<file path="src/rtl/bram_8_rd_stream.sv">
// bram_8_rd_stream
// Streaming reader for the 8-bit port of the 8 KB dual-port frame buffer.
// A (start address, byte count) command is turned into consecutive byte
// reads (address wraps 8191 -> 0). The returned bytes travel through a small
// output FIFO onto a valid/ready byte stream.
// Reads are issued only while the FIFO has room for every byte already
// requested. A read in flight therefore always has a slot waiting, and
// downstream backpressure can never cause a byte to be lost.
//
// Optional feature macro: BRAM_RD_STREAM_LAST_EN
//   defined   - each FIFO entry carries a last flag, and last_out marks the
//               final byte of every command
//   undefined - no flag storage, last_out is tied low, and done_out is the
//               only end-of-command marker

module bram_8_rd_stream #(
    parameter int FIFO_DEPTH = 4
) (
    input  logic        clk_in,
    input  logic        rst_n_in,
    input  logic        cmd_valid_in,
    output logic        cmd_ready_out,
    input  logic [12:0] cmd_addr_in,
    input  logic [13:0] cmd_len_in,
    output logic        en_b_out,
    output logic [12:0] addr_b_out,
    output logic        we_b_out,
    input  logic [7:0]  rd_d_b_in,
    output logic [7:0]  data_out,
    output logic        valid_out,
    input  logic        ready_in,
    output logic        last_out,
    output logic        done_out
);

    localparam int PTR_W = (FIFO_DEPTH > 1) ? $clog2(FIFO_DEPTH) : 1;
    localparam int CNT_W = PTR_W + 1;
    localparam logic [CNT_W-1:0] DEPTH_C = CNT_W'(FIFO_DEPTH);

    typedef enum logic [1:0] {
        ST_IDLE  = 2'd0,
        ST_READ  = 2'd1,
        ST_DRAIN = 2'd2
    } state_t;

    state_t            state_reg;
    state_t            state_next;

    logic [12:0]       addr_cur_reg;     // next address to issue
    logic [12:0]       addr_last_reg;    // last address driven, held while idle
    logic [13:0]       remaining_reg;    // reads still to be issued
    logic              inflight_reg;     // a read was issued last cycle
    logic              done_reg;

    logic [PTR_W-1:0]  wr_ptr_reg;
    logic [PTR_W-1:0]  rd_ptr_reg;
    logic [CNT_W-1:0]  fifo_count_reg;
    logic [7:0]        fifo_data [FIFO_DEPTH];

    logic              cmd_hs;
    logic              issue;
    logic              push;
    logic              pop;
    logic              final_xfer;
    logic [CNT_W-1:0]  occupancy;

    // Handshake, issue, FIFO strobes and end-of-command detection
    always_comb begin
        cmd_hs     = cmd_valid_in && (state_reg == ST_IDLE);
        occupancy  = fifo_count_reg + CNT_W'(inflight_reg);
        issue      = (state_reg == ST_READ) && (occupancy < DEPTH_C);
        push       = inflight_reg;
        pop        = valid_out && ready_in;
        // In DRAIN nothing more is requested, so the command has ended
        // once the only byte left in the FIFO leaves it.
        final_xfer = (state_reg == ST_DRAIN) && pop && !inflight_reg
                     && (fifo_count_reg == CNT_W'(1));
    end

    // State register
    always_ff @(posedge clk_in or negedge rst_n_in) begin
        if (!rst_n_in) begin
            state_reg <= ST_IDLE;
        end else begin
            state_reg <= state_next;
        end
    end

    // Next-state logic
    always_comb begin
        state_next = state_reg;
        unique case (state_reg)
            ST_IDLE: begin
                if (cmd_hs && (cmd_len_in != 14'd0)) begin
                    state_next = ST_READ;
                end
            end
            ST_READ: begin
                if (issue && (remaining_reg == 14'd1)) begin
                    state_next = ST_DRAIN;
                end
            end
            ST_DRAIN: begin
                if (final_xfer) begin
                    state_next = ST_IDLE;
                end
            end
            default: state_next = ST_IDLE;
        endcase
    end

    // Address / byte counter: load on command, advance on every issue
    always_ff @(posedge clk_in or negedge rst_n_in) begin
        if (!rst_n_in) begin
            addr_cur_reg  <= '0;
            addr_last_reg <= '0;
            remaining_reg <= '0;
        end else if (cmd_hs) begin
            addr_cur_reg  <= cmd_addr_in;
            remaining_reg <= cmd_len_in;
        end else if (issue) begin
            addr_cur_reg  <= addr_cur_reg + 13'd1;
            addr_last_reg <= addr_cur_reg;
            remaining_reg <= remaining_reg - 14'd1;
        end
    end

    // In-flight tracking and the completion pulse
    always_ff @(posedge clk_in or negedge rst_n_in) begin
        if (!rst_n_in) begin
            inflight_reg <= 1'b0;
            done_reg     <= 1'b0;
        end else begin
            inflight_reg <= issue;
            done_reg     <= (cmd_hs && (cmd_len_in == 14'd0)) || final_xfer;
        end
    end

    // FIFO pointers and occupancy; a push and a pop together leave count unchanged
    always_ff @(posedge clk_in or negedge rst_n_in) begin
        if (!rst_n_in) begin
            wr_ptr_reg     <= '0;
            rd_ptr_reg     <= '0;
            fifo_count_reg <= '0;
        end else begin
            if (push) begin
                wr_ptr_reg <= wr_ptr_reg + PTR_W'(1);
            end
            if (pop) begin
                rd_ptr_reg <= rd_ptr_reg + PTR_W'(1);
            end
            case ({push, pop})
                2'b10:   fifo_count_reg <= fifo_count_reg + CNT_W'(1);
                2'b01:   fifo_count_reg <= fifo_count_reg - CNT_W'(1);
                default: fifo_count_reg <= fifo_count_reg;
            endcase
        end
    end

    // FIFO storage, one register per entry so the head reads 0 straight after reset
    genvar gi;
    generate
        for (gi = 0; gi < FIFO_DEPTH; gi++) begin : g_entry
            logic [7:0] data_reg;

            // Capture returning read data when this entry is the write slot
            always_ff @(posedge clk_in or negedge rst_n_in) begin
                if (!rst_n_in) begin
                    data_reg <= '0;
                end else if (push && (wr_ptr_reg == PTR_W'(gi))) begin
                    data_reg <= rd_d_b_in;
                end
            end

            assign fifo_data[gi] = data_reg;
        end
    endgenerate

`ifdef BRAM_RD_STREAM_LAST_EN
    logic fifo_last [FIFO_DEPTH];
    logic inflight_last_reg;

    // Remember whether the read in flight is the final byte of its command
    always_ff @(posedge clk_in or negedge rst_n_in) begin
        if (!rst_n_in) begin
            inflight_last_reg <= 1'b0;
        end else begin
            inflight_last_reg <= issue && (remaining_reg == 14'd1);
        end
    end

    generate
        for (gi = 0; gi < FIFO_DEPTH; gi++) begin : g_last
            logic last_reg;

            // Last flag travels alongside its byte
            always_ff @(posedge clk_in or negedge rst_n_in) begin
                if (!rst_n_in) begin
                    last_reg <= 1'b0;
                end else if (push && (wr_ptr_reg == PTR_W'(gi))) begin
                    last_reg <= inflight_last_reg;
                end
            end

            assign fifo_last[gi] = last_reg;
        end
    endgenerate

    assign last_out = valid_out && fifo_last[rd_ptr_reg];
`else
    assign last_out = 1'b0;
`endif

    // Outputs
    assign cmd_ready_out = (state_reg == ST_IDLE);
    assign en_b_out      = issue;
    assign addr_b_out    = issue ? addr_cur_reg : addr_last_reg;
    assign we_b_out      = 1'b0;
    assign valid_out     = (fifo_count_reg != '0);
    assign data_out      = fifo_data[rd_ptr_reg];
    assign done_out      = done_reg;

endmodule

</file>
<file path="config.mk">
export PLATFORM = ihp-sg13g2
export DESIGN_NAME = bram_8_rd_stream
export DESIGN_NICKNAME = d
export VERILOG_FILES = /design/src/rtl/bram_8_rd_stream.sv
export SDC_FILE = /design/constraint.sdc
export NUM_CORES = 1
export LEC_CHECK = 0
export BUFFER_PORTS_ARGS = -buffer_cell sg13g2_buf_4
export CORE_UTILIZATION = 57
export CTS_CLUSTER_DIAMETER = 60
export CTS_CLUSTER_SIZE = 7
export DETAILED_ROUTE_END_ITERATION = 8
export PLACE_DENSITY = 0.87
export REMOVE_ABC_BUFFERS = 1
export SYNTH_ARGS = -nofsm -noshare
export SYNTH_HDL_FRONTEND = slang
export SYNTH_SLANG_ARGS = --single-unit
</file>
<file path="constraint.sdc">
create_clock -name clk_in -period 1.49 [get_ports clk_in]
set_input_delay 0 -clock clk_in [delete_from_list [all_inputs] [get_ports clk_in]]
set_output_delay 0 -clock clk_in [all_outputs]
set_load 0.02 [all_outputs]
</file>
==> metrics.yaml, run 1 <==
layout:
  finalNetCount: 570
  final_util_pct: 77.56
  fin_area_mm2: 0.009631
  largest_reg_flops: 32
  drive_above_1_share_pct: 18.63
  areaGrowthSynthToFinish_pct: 30.35
  insertedDiodeCount: 0
  seq_area_mm2: 0.004072
  nFillCells: 450
  multi_input_area_mm2: 0.003081
power_and_ir_drop:
  p_leak_nw: 265.2
  vdd_drop_max_mv: 12.07
  pwr_density_cell_mw_per_mm2: 1082
sta:
  setup_slack_ps: 85.92
  min_period_ps: 1404
  drv_fanout: 1
  min_period_over_period_pct: 94.23
  clock.fmax_mhz: 712.2
  setup_viol: 0
  slew_viol_final: 0
  skew_ps: 3.752
  finalHoldViolCount: 0
  tightest_slew_ps: 397.0
  maxSlewHeadroom_pct: 84.17
  rsz0062_at_grt: "yes"
logic_synthesis:
  synth_compound_area_share_pct: 7.660
  synth_comb_area_leader: "simple AND/OR/NAND/NOR gates"
  synth_cells: 383
  syn_area_mm2: 0.007388
  synth-seq-cells: 83
  synth.distinct_cells: 31
  avgSynthCellArea_um2: 19.29
  yosysWarnings: 1
  synthXorXnorAreaFrac_pct: 1.965
  synth-simple-area-share_pct: 17.88
  yosysSeqAreaShare_pct: 55.04
  ys.flop_type: "dfrbpq_1"
  synthMuxAreaShare_pct: 13.95
drt:
  wire_per_inst_um: 26.08
  wl_metal4_um: 659
  routed-wl-metal3_mm: 5.587
  ant_nets: 0
  drc: 0
  vias: 3447
  wl_metal2_mm: 7.877
  totalWireLength_mm: 14.14
  via_per_inst: 6.360
  firstDrtPassIters: 4
  drtIter0Drc: 291
clocking:
  clk_pin_slew_ps: 40
  clk_path_buf_depth: 2
  cts-htree-levels: 4
  cts_tree: "done"
  clock-root-buffer: "buf_4"
  numCtsBuffers: 17
  cts_sinks: 83
  clk-insertion-delay-late_ps: 330
global_route:
  grt_pass1_vias: 3525
  grt_use_total_pct: 8.970
  grt_max_degree: 17
  grt-ovfl-total: 0
  grt_first_pass_wirelength_mm: 22.65
  antenna_found_initial: 0
floorplanning:
  n_tap_cell: 0
  core-area_mm2: 0.01242
  rows: 29
  die_w_um: 148.9
  die-area_mm2: 0.02216
  die_h_um: 148.9
  start_util_pct: 59.50
  io_pins: 66
worst_setup_path:
  path_cells: "nand3_1 -> xor2_1 -> nand2_2 -> buf_8 -> buf_2 -> o21ai_1 -> buf_4"
  worstReg2RegEnd: "remaining_reg[3]$_DFFE_PN0P_"
  path_depth: 7
  path_class: "register to output port"
  crit_path_max_fanout: 8
  required_ps: 1490
  path_delay_family: "buffers and inverters"
  arrival_ps: 1400
  reg2reg_slack_ps: 140
  cp-start-kind: "register"
  rr_startpoint: "inflight_reg$_DFF_PN0_"
  critPathLaunch: "inflight_reg$_DFF_PN0_"
  cp_num_buf_inv: 3
  crit_slowest_cell: "dfrbpq_2"
  r2r_cells: 8
  end_kind: "output port"
  cp-endpoint: "addr_b_out[5]"
  max_stage_delay_ps: 230
placement:
  io_buffers: 63
  dpl.hpwl_mm: 10.30
  pre_cts_ws_ps: 108.7
  gp_congestion: 0.4959
  place_area_mm2: 0.008471
outcome:
  violations: "max-fanout violations"
  status: "finished, violations left"
hold_path:
  hold_path.class: "input port to async pin"
job:
  drv_cap: 0
-- placed cells by master, fill, tap and decap left out, types with 17 or more instances in the layout --
master / n
mux2_1: 40
inv_1: 27
dfrbpq_1: 80
nand2_1: 39
nor2_1: 18
buf_1: 37
nand3_1: 32
dlygate4sd3_1: 38
buf_8: 17
buf_4: 65
o21ai_1: 38
-- what timing repair did --
action	in CTS	in global routing
hold buffers	38	0
setup endpoints to repair	13	16
gates resized for setup	8	8
pin swaps	1	2
endpoints found under the hold margin	64	0
setup buffers	1	2
-- final cells by class --
type / count / area share (%)
tie cells: 2 / 0.1507
repair buffers: 148 / 19.88
clock inverters: 13 / 0.7347
inverters: 15 / 0.9043
multi-input cells: 264 / 31.99
clock buffers: 17 / 4.069
flip-flops and latches: 83 / 42.28
-- synthesized netlist by cell type, drive strengths merged, types with 7 or more instances --
| master | count | share of area [%] |
|---|---|---|
| nand3b | 7 | 1.2 |
| nand4 | 12 | 1.8 |
| nor2b | 7 | 0.86 |
| o21ai | 38 | 4.7 |
| inv | 15 | 1.2 |
| nor4 | 8 | 1.2 |
| nand2 | 41 | 4.0 |
| nand3 | 32 | 3.9 |
| mux4 | 8 | 4.1 |
| dfrbpq | 83 | 55 |
| buf | 20 | 2.2 |
| nor3 | 12 | 1.7 |
| mux2 | 40 | 9.8 |
| nor2 | 18 | 1.8 |
| a21oi | 10 | 1.3 |
-- stage by stage --
stage	setup TNS [ps]	hold slack (ps)	power, mW	std cells
3_3_place_gp	0	163.8	8.645	471
4_1_cts	0	41.85	10.36	540
6_report	0	42.83	10.42	542
2_1_floorplan	-20500	95.57	7.355	364
3_5_place_dp	0	165.3	8.795	471
5_1_grt	-19.20	36.74	10.97	542
-- how the worst min path moves through the flow --
stage	start	end	slack, ps	cells past startpoint
6_report	rst_n_in	addr_cur_reg[4]$_DFFE_PN0P_	40	2
5_1_grt	rst_n_in	addr_cur_reg[4]$_DFFE_PN0P_	40	2
4_1_cts	rst_n_in	addr_cur_reg[4]$_DFFE_PN0P_	40	2
3_5_place_dp	cmd_addr_in[0]	addr_cur_reg[0]$_DFFE_PN0P_	170	3
3_3_place_gp	cmd_addr_in[0]	addr_cur_reg[0]$_DFFE_PN0P_	160	3
2_1_floorplan	rst_n_in	addr_cur_reg[0]$_DFFE_PN0P_	100	0
-- cell families (layout without fill, tap and decap cells) --
kind of cell / after synthesis / after routing
compound gates: 58 / 58
xor+xnor: 10 / 10
buf+inv: 35 / 193
flops: 83 / 83
mux: 48 / 48
other cells: 1 / 2
simple gates: 148 / 148
-- layer usage --
metal / vias to the layer above / track usage, % / part of all wire (%)
Metal1: 1750 / - / -
Metal2: 1570 / 24.89 / 56
Metal3: 125 / 12.20 / 40
Metal4: 2 / 0.3335 / 4.7
Metal5: - / 0 / 0.092
-- worst register-to-register path, delay by kind of cell, from the launching register on --
family | cells | stage delay (ps)
AND/OR/NAND/NOR | 4 | 420
buffers and inverters | 3 | 420
flip-flops | 1 | 230
XOR/XNOR | 1 | 150
-- power by group --
part	switching, mW	internal, mW	total, mW
Sequential	0.483	4.51	4.99
Clock	0.586	0.835	1.42
Combinational	1.91	2.09	4.00
Note: power is estimated with default switching activity, not from simulation.
==> run 2: changes to the inputs <==
==> constraint.sdc (replaced) <==
create_clock -name clk_in -period 1.35 [get_ports clk_in]
set_input_delay 0 -clock clk_in [delete_from_list [all_inputs] [get_ports clk_in]]
set_output_delay 0 -clock clk_in [all_outputs]
set_load 0.02 [all_outputs]
==> run 2 against run 1 <==
  * The flow finishes with violations (max-fanout violations, negative setup slack)
  * Via count up 1.5%
  * Clock-buffer cell count unchanged
  * Combinational power up 22%
  * Clock skew up 2.8 ps
  * Setup slack worse by 120 ps
  * Hold slack better by 180 ps
  * Routed wire length up 2.4%
  * Clock power up 9.9%
==> metrics.yaml, run 2 (synthesized netlist as in run 1, its figures left out) <==
outcome:
  status: "finished, violations left"
  violations: "max-fanout violations, negative setup slack"
floorplanning:
  rows: 29  # unchanged
  die-area_mm2: 0.02216  # unchanged
  core-area_mm2: 0.01242  # unchanged
  die_h_um: 148.9  # unchanged
  start_util_pct: 59.50  # unchanged
  die_w_um: 148.9  # unchanged
  n_tap_cell: 0  # unchanged
  io_pins: 66  # unchanged
power_and_ir_drop:
  intPower_mw: 8.516  # +15%
  netSwitchingFraction_pct: 28.74  # +0.11 points
  pwr-share-seq_pct: 45.9  # -2.0 points
  pwr_density_cell_mw_per_mm2: 1209  # +12%
  vdd_drop_max_mv: 14.51  # +20%
  power.switching_mw: 3.434  # +15%
  p_leak_nw: 260.4  # -1.8%
  clkPwrFrac_pct: 13.1  # -0.5 points
  comb_power_share_pct: 41.0  # +2.6 points
worst_setup_path:
  end_kind: "output port"
  cp-start-kind: "register"
  arrival_ps: 1390  # about the same
  r2r_cells: 10  # +2
  path_cells: "nand3_1 -> xor2_1 -> nand2_2 -> buf_8 -> buf_4 -> o21ai_1 -> buf_4"
  path_class: "register to output port"
  required_ps: 1350  # -140 ps
  max_stage_delay_ps: 190  # -40 ps
  crit_slowest_cell: "dfrbpq_1"
  crit_path_max_fanout: 8  # unchanged
  cp_common_cell: "buf_4"
  path_depth: 7  # unchanged
  path_delay_family: "buffers and inverters"
  cp_num_buf_inv: 3  # unchanged
hold_path:
  hold_depth: 4
  hold_path.class: "input port to register"
global_route:
  metal2_usage_pct: 24.85  # -0.042 points
  grt_first_pass_wirelength_mm: 22.88  # +1.0%
  grt_max_degree: 17  # unchanged
  antenna_found_initial: 0  # unchanged
  grt_pass1_vias: 3514  # -0.31%
  grt_use_metal4_pct: 0.1459  # -0.19 points
  grtUsagemetal3_pct: 12.84  # +0.64 points
  gr-max-usage-layer: "Metal2"
  grt_use_total_pct: 9.102  # +0.13 points
  grt-ovfl-total: 0  # unchanged
clocking:
  cts_sinks: 83  # unchanged
  clk_pin_slew_ps: 30  # about the same
  clk-insertion-delay-late_ps: 340  # about the same
  cts_tree: "done"
  clock-root-buffer: "buf_4"
  clk_path_buf_depth: 2  # unchanged
  numCtsBuffers: 17  # unchanged
  cts-htree-levels: 4  # unchanged
layout:
  finalNetCount: 581  # +1.9%
  drive_above_1_share_pct: 20.25  # +1.6 points
  areaGrowthSynthToFinish_pct: 33.79
  final_util_pct: 79.60  # +2.0 points
  layout_common_cells: "82 x dfrbpq_1, 64 x buf_4, 40 x mux2_1, 40 x dlygate4sd3_1, 39 x buf_1"
  insertedDiodeCount: 0  # unchanged
  largest_reg_flops: 32  # unchanged
  layout_commonest_cell: "dfrbpq_1"
sta:
  maxSlewHeadroom_pct: 78.37  # -5.8 points
  setup_viol: 8  # +8
  finalHoldViolCount: 0  # unchanged
  setup_slack_ps: -35.00  # -120.9 ps
  min_period_ps: 1385
  slew_viol_final: 0  # unchanged
  skew_ps: 6.516  # +2.764 ps
  rsz0062_at_grt: "yes"
  tightest_slew_ps: 542.4  # +145.4 ps
  clock.fmax_mhz: 722.0
  drv_fanout: 1  # unchanged
  min_period_over_period_pct: 102.6
drt:
  drtIter0Drc: 245  # -16%
  firstDrtPassIters: 4  # unchanged
  via_per_inst: 6.327  # -0.51%
  drc: 0  # unchanged
  vias: 3499  # +1.5%
  totalWireLength_mm: 14.48  # +2.4%
  ant_nets: 0  # unchanged
  wire_per_inst_um: 26.19  # +0.41%
job:
  drv_cap: 0  # unchanged
placement:
  gp_congestion: 0.4927  # -0.65%
  pre_cts_ws_ps: 22.85  # -85.90 ps
  io_buffers: 63  # unchanged
  dpl.hpwl_mm: 10.21  # -0.89%
-- run 2: cell types whose count changed in the layout (fill, tap and decap cells not counted), moves of 2 or more --
cell / change
nand2_2: +3
dlygate4sd3_1: +2
nor3_2: +2
nand2_1: -3
buf_8: +8
dfrbpq_1: +2
dfrbpq_2: -2
buf_1: +2
nor3_1: -2
-- run 2: worst paths after layout --
| path | startpoint | endpoint | slack, ps |
|---|---|---|---|
| setup / recovery | fifo_count_reg[1]$_DFFE_PN0P_ | addr_b_out[10] | -40 |
| hold / removal | cmd_len_in[11] | remaining_reg[11]$_DFFE_PN0P_ | 220 |
| setup reg to reg | fifo_count_reg[1]$_DFFE_PN0P_ | addr_cur_reg[6]$_DFFE_PN0P_ | 10 |
| hold reg to reg | addr_last_reg[5]$_DFFE_PN0N_ | addr_last_reg[5]$_DFFE_PN0N_ | 290 |
| max in group asynchronous | rst_n_in | g_entry[1].data_reg[1]$_DFFE_PN0P_ | 590 |
| min in group asynchronous | rst_n_in | remaining_reg[7]$_DFFE_PN0P_ | 250 |
-- run 2: final cells by class --
class / count / area (µm²)
tie cells: 2 / 14.52
multi-input cells: 264 / 3117
flip-flops and latches: 83 / 4068
repair buffers: 159 / 2136
inverters: 15 / 87.09
clock buffers: 17 / 391.9
clock inverters: 13 / 70.76
fillers: 407 / 2533
-- run 2: per-layer routing --
layer / vias to the layer above / part of all wire [%] / wire [µm]
Metal1: 1776 / - / -
Metal2: 1595 / 54 / 7892
Metal3: 126 / 40 / 5838
Metal4: 2 / 5.1 / 741
Metal5: - / 0.083 / 12
-- run 2: what timing repair did --
action                                 in CTS  in global routing
setup endpoints to repair                  13                 28
gates resized for setup                    14                 22
hold buffers                               40                  0
setup buffers                               7                  4
endpoints found under the hold margin      69                  0
pin swaps                                   3                 10
-- run 2: worst min-delay path, delay by kind of cell --
family / cells / cell delay [ps]
buffers and inverters: 2 / 440
AND/OR/NAND/NOR: 1 / 30
AO/OA/AOI/OAI: 1 / 50
-- run 2: power groups by stage --
stage	Clock (mW)	Sequential (mW)	Combinational, mW
after floorplan	0	5.42	2.68
after global placement	0	5.45	4.13
after detailed placement	0	5.51	4.24
after CTS	1.58	5.48	4.53
after global routing	1.69	5.58	5.28
final	1.56	5.49	4.90
-- run 2: stage by stage --
step / TNS [ps] / std cells / hold WS, ps / power (mW) / instance area, µm²
floorplan: -26300 / 364 / 95.57 / 8.101 / 7230
global route: -1599 / 553 / 213.9 / 12.55 / 9885
CTS: 0 / 550 / 212.4 / 11.59 / 9725
global placement: 0 / 473 / 161.3 / 9.579 / 8506
finish: -114.7 / 553 / 223.8 / 11.95 / 9885
detailed placement: 0 / 473 / 164.6 / 9.755 / 8506
==> run 3: changes to the inputs <==
--- a/config.mk
+++ b/config.mk
@@ -10,7 +10,7 @@
 export CTS_CLUSTER_DIAMETER = 60
 export CTS_CLUSTER_SIZE = 7
 export DETAILED_ROUTE_END_ITERATION = 8
-export PLACE_DENSITY = 0.87
+export PLACE_DENSITY_LB_ADDON = 0.05
 export REMOVE_ABC_BUFFERS = 1
 export SYNTH_ARGS = -nofsm -noshare
 export SYNTH_HDL_FRONTEND = slang
==> constraint.sdc (replaced) <==
create_clock -name clk_in -period 1.4 [get_ports clk_in]
set_input_delay 0 -clock clk_in [delete_from_list [all_inputs] [get_ports clk_in]]
set_output_delay 0 -clock clk_in [all_outputs]
set_load 0.02 [all_outputs]
==> run 3 against run 2 <==
  * The run ends with max-fanout violations unresolved
  * Non-clock buffer count is 2 lower
  * Global-route usage is 0.068 points lower
  * Clock skew is 1.2 ps lower
  * Via count is 1.8% lower
==> metrics.yaml, run 3 (synthesized netlist as in run 1, its figures left out) <==
global_route:
  grt_pass1_vias: 3562  # +1.4%
  grt_use_metal4_pct: 0.2293  # +0.083 points
  grt-ovfl-total: 0  # unchanged
  antenna_found_initial: 0  # unchanged
  gr-max-usage-layer: "Metal2"
  grt_use_total_pct: 9.033  # -0.068 points
  grtUsagemetal3_pct: 13.55  # +0.71 points
  metal2_usage_pct: 23.54  # -1.3 points
  grt_max_degree: 17  # unchanged
  grt_first_pass_wirelength_mm: 22.67  # -0.91%
clocking:
  cts_sinks: 83  # unchanged
  cts_tree: "done"
  cts-htree-levels: 4  # unchanged
  clk-insertion-delay-late_ps: 330  # about the same
  clk_pin_slew_ps: 40  # about the same
  clock-root-buffer: "buf_4"
  numCtsBuffers: 17  # unchanged
  clk_path_buf_depth: 2  # unchanged
worst_setup_path:
  crit_path_max_fanout: 8  # unchanged
  path_cells: "nand3_1 -> xor2_1 -> nand2_2 -> buf_4 -> buf_8 -> nand2_1 -> o21ai_1 -> buf_4"
  end_kind: "output port"
  required_ps: 1400  # +50 ps
  path_class: "register to output port"
  cp_num_buf_inv: 3  # unchanged
  path_delay_family: "buffers and inverters"
  crit_slowest_cell: "dfrbpq_2"
  cp_common_cell: "buf_4"
  max_stage_delay_ps: 190  # about the same
  r2r_cells: 10  # unchanged
  cp-start-kind: "register"
  arrival_ps: 1340  # -50 ps
  path_depth: 8  # +1
power_and_ir_drop:
  netSwitchingFraction_pct: 28.21  # -0.53 points
  pwr_density_cell_mw_per_mm2: 1163  # -3.8%
  comb_power_share_pct: 40.2  # -0.8 points
  pwr-share-seq_pct: 46.4  # +0.5 points
  power.switching_mw: 3.220  # -6.3%
  total_power_mw: 11.41  # -4.5%
  p_leak_nw: 252.7  # -3.0%
  vdd_drop_max_mv: 14.76  # +1.7%
  clkPwrFrac_pct: 13.4  # +0.3 points
  intPower_mw: 8.194  # -3.8%
hold_path:
  hold_depth: 4  # unchanged
  hold_path.class: "input port to register"
floorplanning:
  die_h_um: 148.9  # unchanged
  io_pins: 66  # unchanged
  rows: 29  # unchanged
  start_util_pct: 59.50  # unchanged
  core-area_mm2: 0.01242  # unchanged
  die_w_um: 148.9  # unchanged
  die-area_mm2: 0.02216  # unchanged
  n_tap_cell: 0  # unchanged
placement:
  gp_congestion: 0.4942  # +0.30%
  io_buffers: 63  # unchanged
  dpl.hpwl_mm: 9.990  # -2.2%
  placed_cells: 471  # -0.42%
layout:
  finalNetCount: 579  # -0.34%
  final_cells: 551  # -0.36%
  layout_commonest_cell: "dfrbpq_1"
  drive_above_1_share_pct: 18.51  # -1.7 points
  multi_input_area_mm2: 0.003081  # -1.2%
  areaGrowthSynthToFinish_pct: 32.86
  insertedDiodeCount: 0  # unchanged
  nFillCells: 466  # +14%
  layout_common_cells: "80 x dfrbpq_1, 64 x buf_4, 45 x buf_1"
  largest_reg_flops: 32  # unchanged
  seq_area_mm2: 0.004072  # about the same
sta:
  min_period_ps: 1335
  tightest_slew_ps: 564.1  # +21.71 ps
  clock.fmax_mhz: 749.1
  skew_ps: 5.305  # -1.211 ps
  drv_fanout: 1  # unchanged
  rsz0062_at_grt: "yes"
  finalHoldViolCount: 0  # unchanged
  maxSlewHeadroom_pct: 77.50  # -0.87 points
  setup_viol: 0  # -8
  slew_viol_final: 0  # unchanged
  min_period_over_period_pct: 95.36
outcome:
  violations: "max-fanout violations"
  status: "finished, violations left"
drt:
  wire_per_inst_um: 25.58  # -2.3%
  routed-wl-metal3_mm: 5.910  # +1.2%
  via_per_inst: 6.236  # -1.4%
  wl_metal4_um: 630  # -15%
  firstDrtPassIters: 4  # unchanged
  drc: 0  # unchanged
  wl_metal2_mm: 7.554  # -4.3%
  drtIter0Drc: 220  # -10%
  ant_nets: 0  # unchanged
  vias: 3436  # -1.8%
  totalWireLength_mm: 14.10  # -2.7%
job:
  drv_cap: 0  # unchanged
run 3: metrics by stage:
step / setup TNS [ps] / hold slack [ps] / cell area [µm²] / util, % / setup WS [ps]
CTS: 0 / 198.8 / 9651 / 77.72 / 1.318
detailed placement: 0 / 181.9 / 8488 / 68.35 / 101.5
floorplan: -24190 / 95.57 / 7230 / - / -807.7
global route: -304.6 / 196.6 / 9816 / 79.05 / -57.06
finish: 0 / 215.6 / 9816 / 79.05 / 65.00
global placement: 0 / 164.5 / 8488 / 68.35 / 164.3
run 3: final timing paths:
path,from,to,slack (ps)
max in group asynchronous,rst_n_in,g_entry[3].data_reg[2]$_DFFE_PN0P_,590
worst min register to register,addr_last_reg[2]$_DFFE_PN0N_,addr_last_reg[2]$_DFFE_PN0N_,290
worst min-delay path,cmd_addr_in[0],addr_cur_reg[0]$_DFFE_PN0P_,220
min in group asynchronous,rst_n_in,addr_last_reg[8]$_DFFE_PN0N_,250
worst max-delay path,inflight_reg$_DFF_PN0_,addr_b_out[8],60
worst max register to register,inflight_reg$_DFF_PN0_,addr_cur_reg[6]$_DFFE_PN0P_,80
run 3: worst reg2reg max path, stage delays in order (launching register included):
cell	delay (ps)
dfrbpq_2	190
nand3_1	130
buf_1	100
buf_1	70
buf_1	80
buf_1	70
buf_1	70
xnor2_1	150
nor3_2	150
nor2b_1	130
nand3b_1	80
run 3: what timing repair did:
item / CTS / global route
endpoints found under the setup margin: 12 / 18
pin swaps: 3 / 6
resized for setup: 10 / 17
hold buffers: 38 / 0
endpoints found under the hold margin: 69 / 0
setup buffers: 7 / 6
run 3: area by class of cell:
class	count	share of cell area, %
repair buffers	157	21.39
clock inverters	13	0.7209
multi-input cells	264	31.39
inverters	15	0.8872
clock buffers	17	3.993
flip-flops and latches	83	41.48
tie cells	2	0.1479
run 3: layer usage:
layer	up-vias	share of wire, %
Metal2	1557	54
Metal4	0	4.5
Metal5	-	0
Metal3	102	42
Metal1	1777	-
run 3: power by group through the flow:
stage | logic [mW] | registers (mW) | clock network, mW
finish | 4.59 | 5.29 | 1.53
global route | 5.01 | 5.39 | 1.66
CTS | 4.24 | 5.30 | 1.55
detailed placement | 4.07 | 5.33 | 0
global placement | 4.00 | 5.29 | 0
floorplan | 2.59 | 5.22 | 0
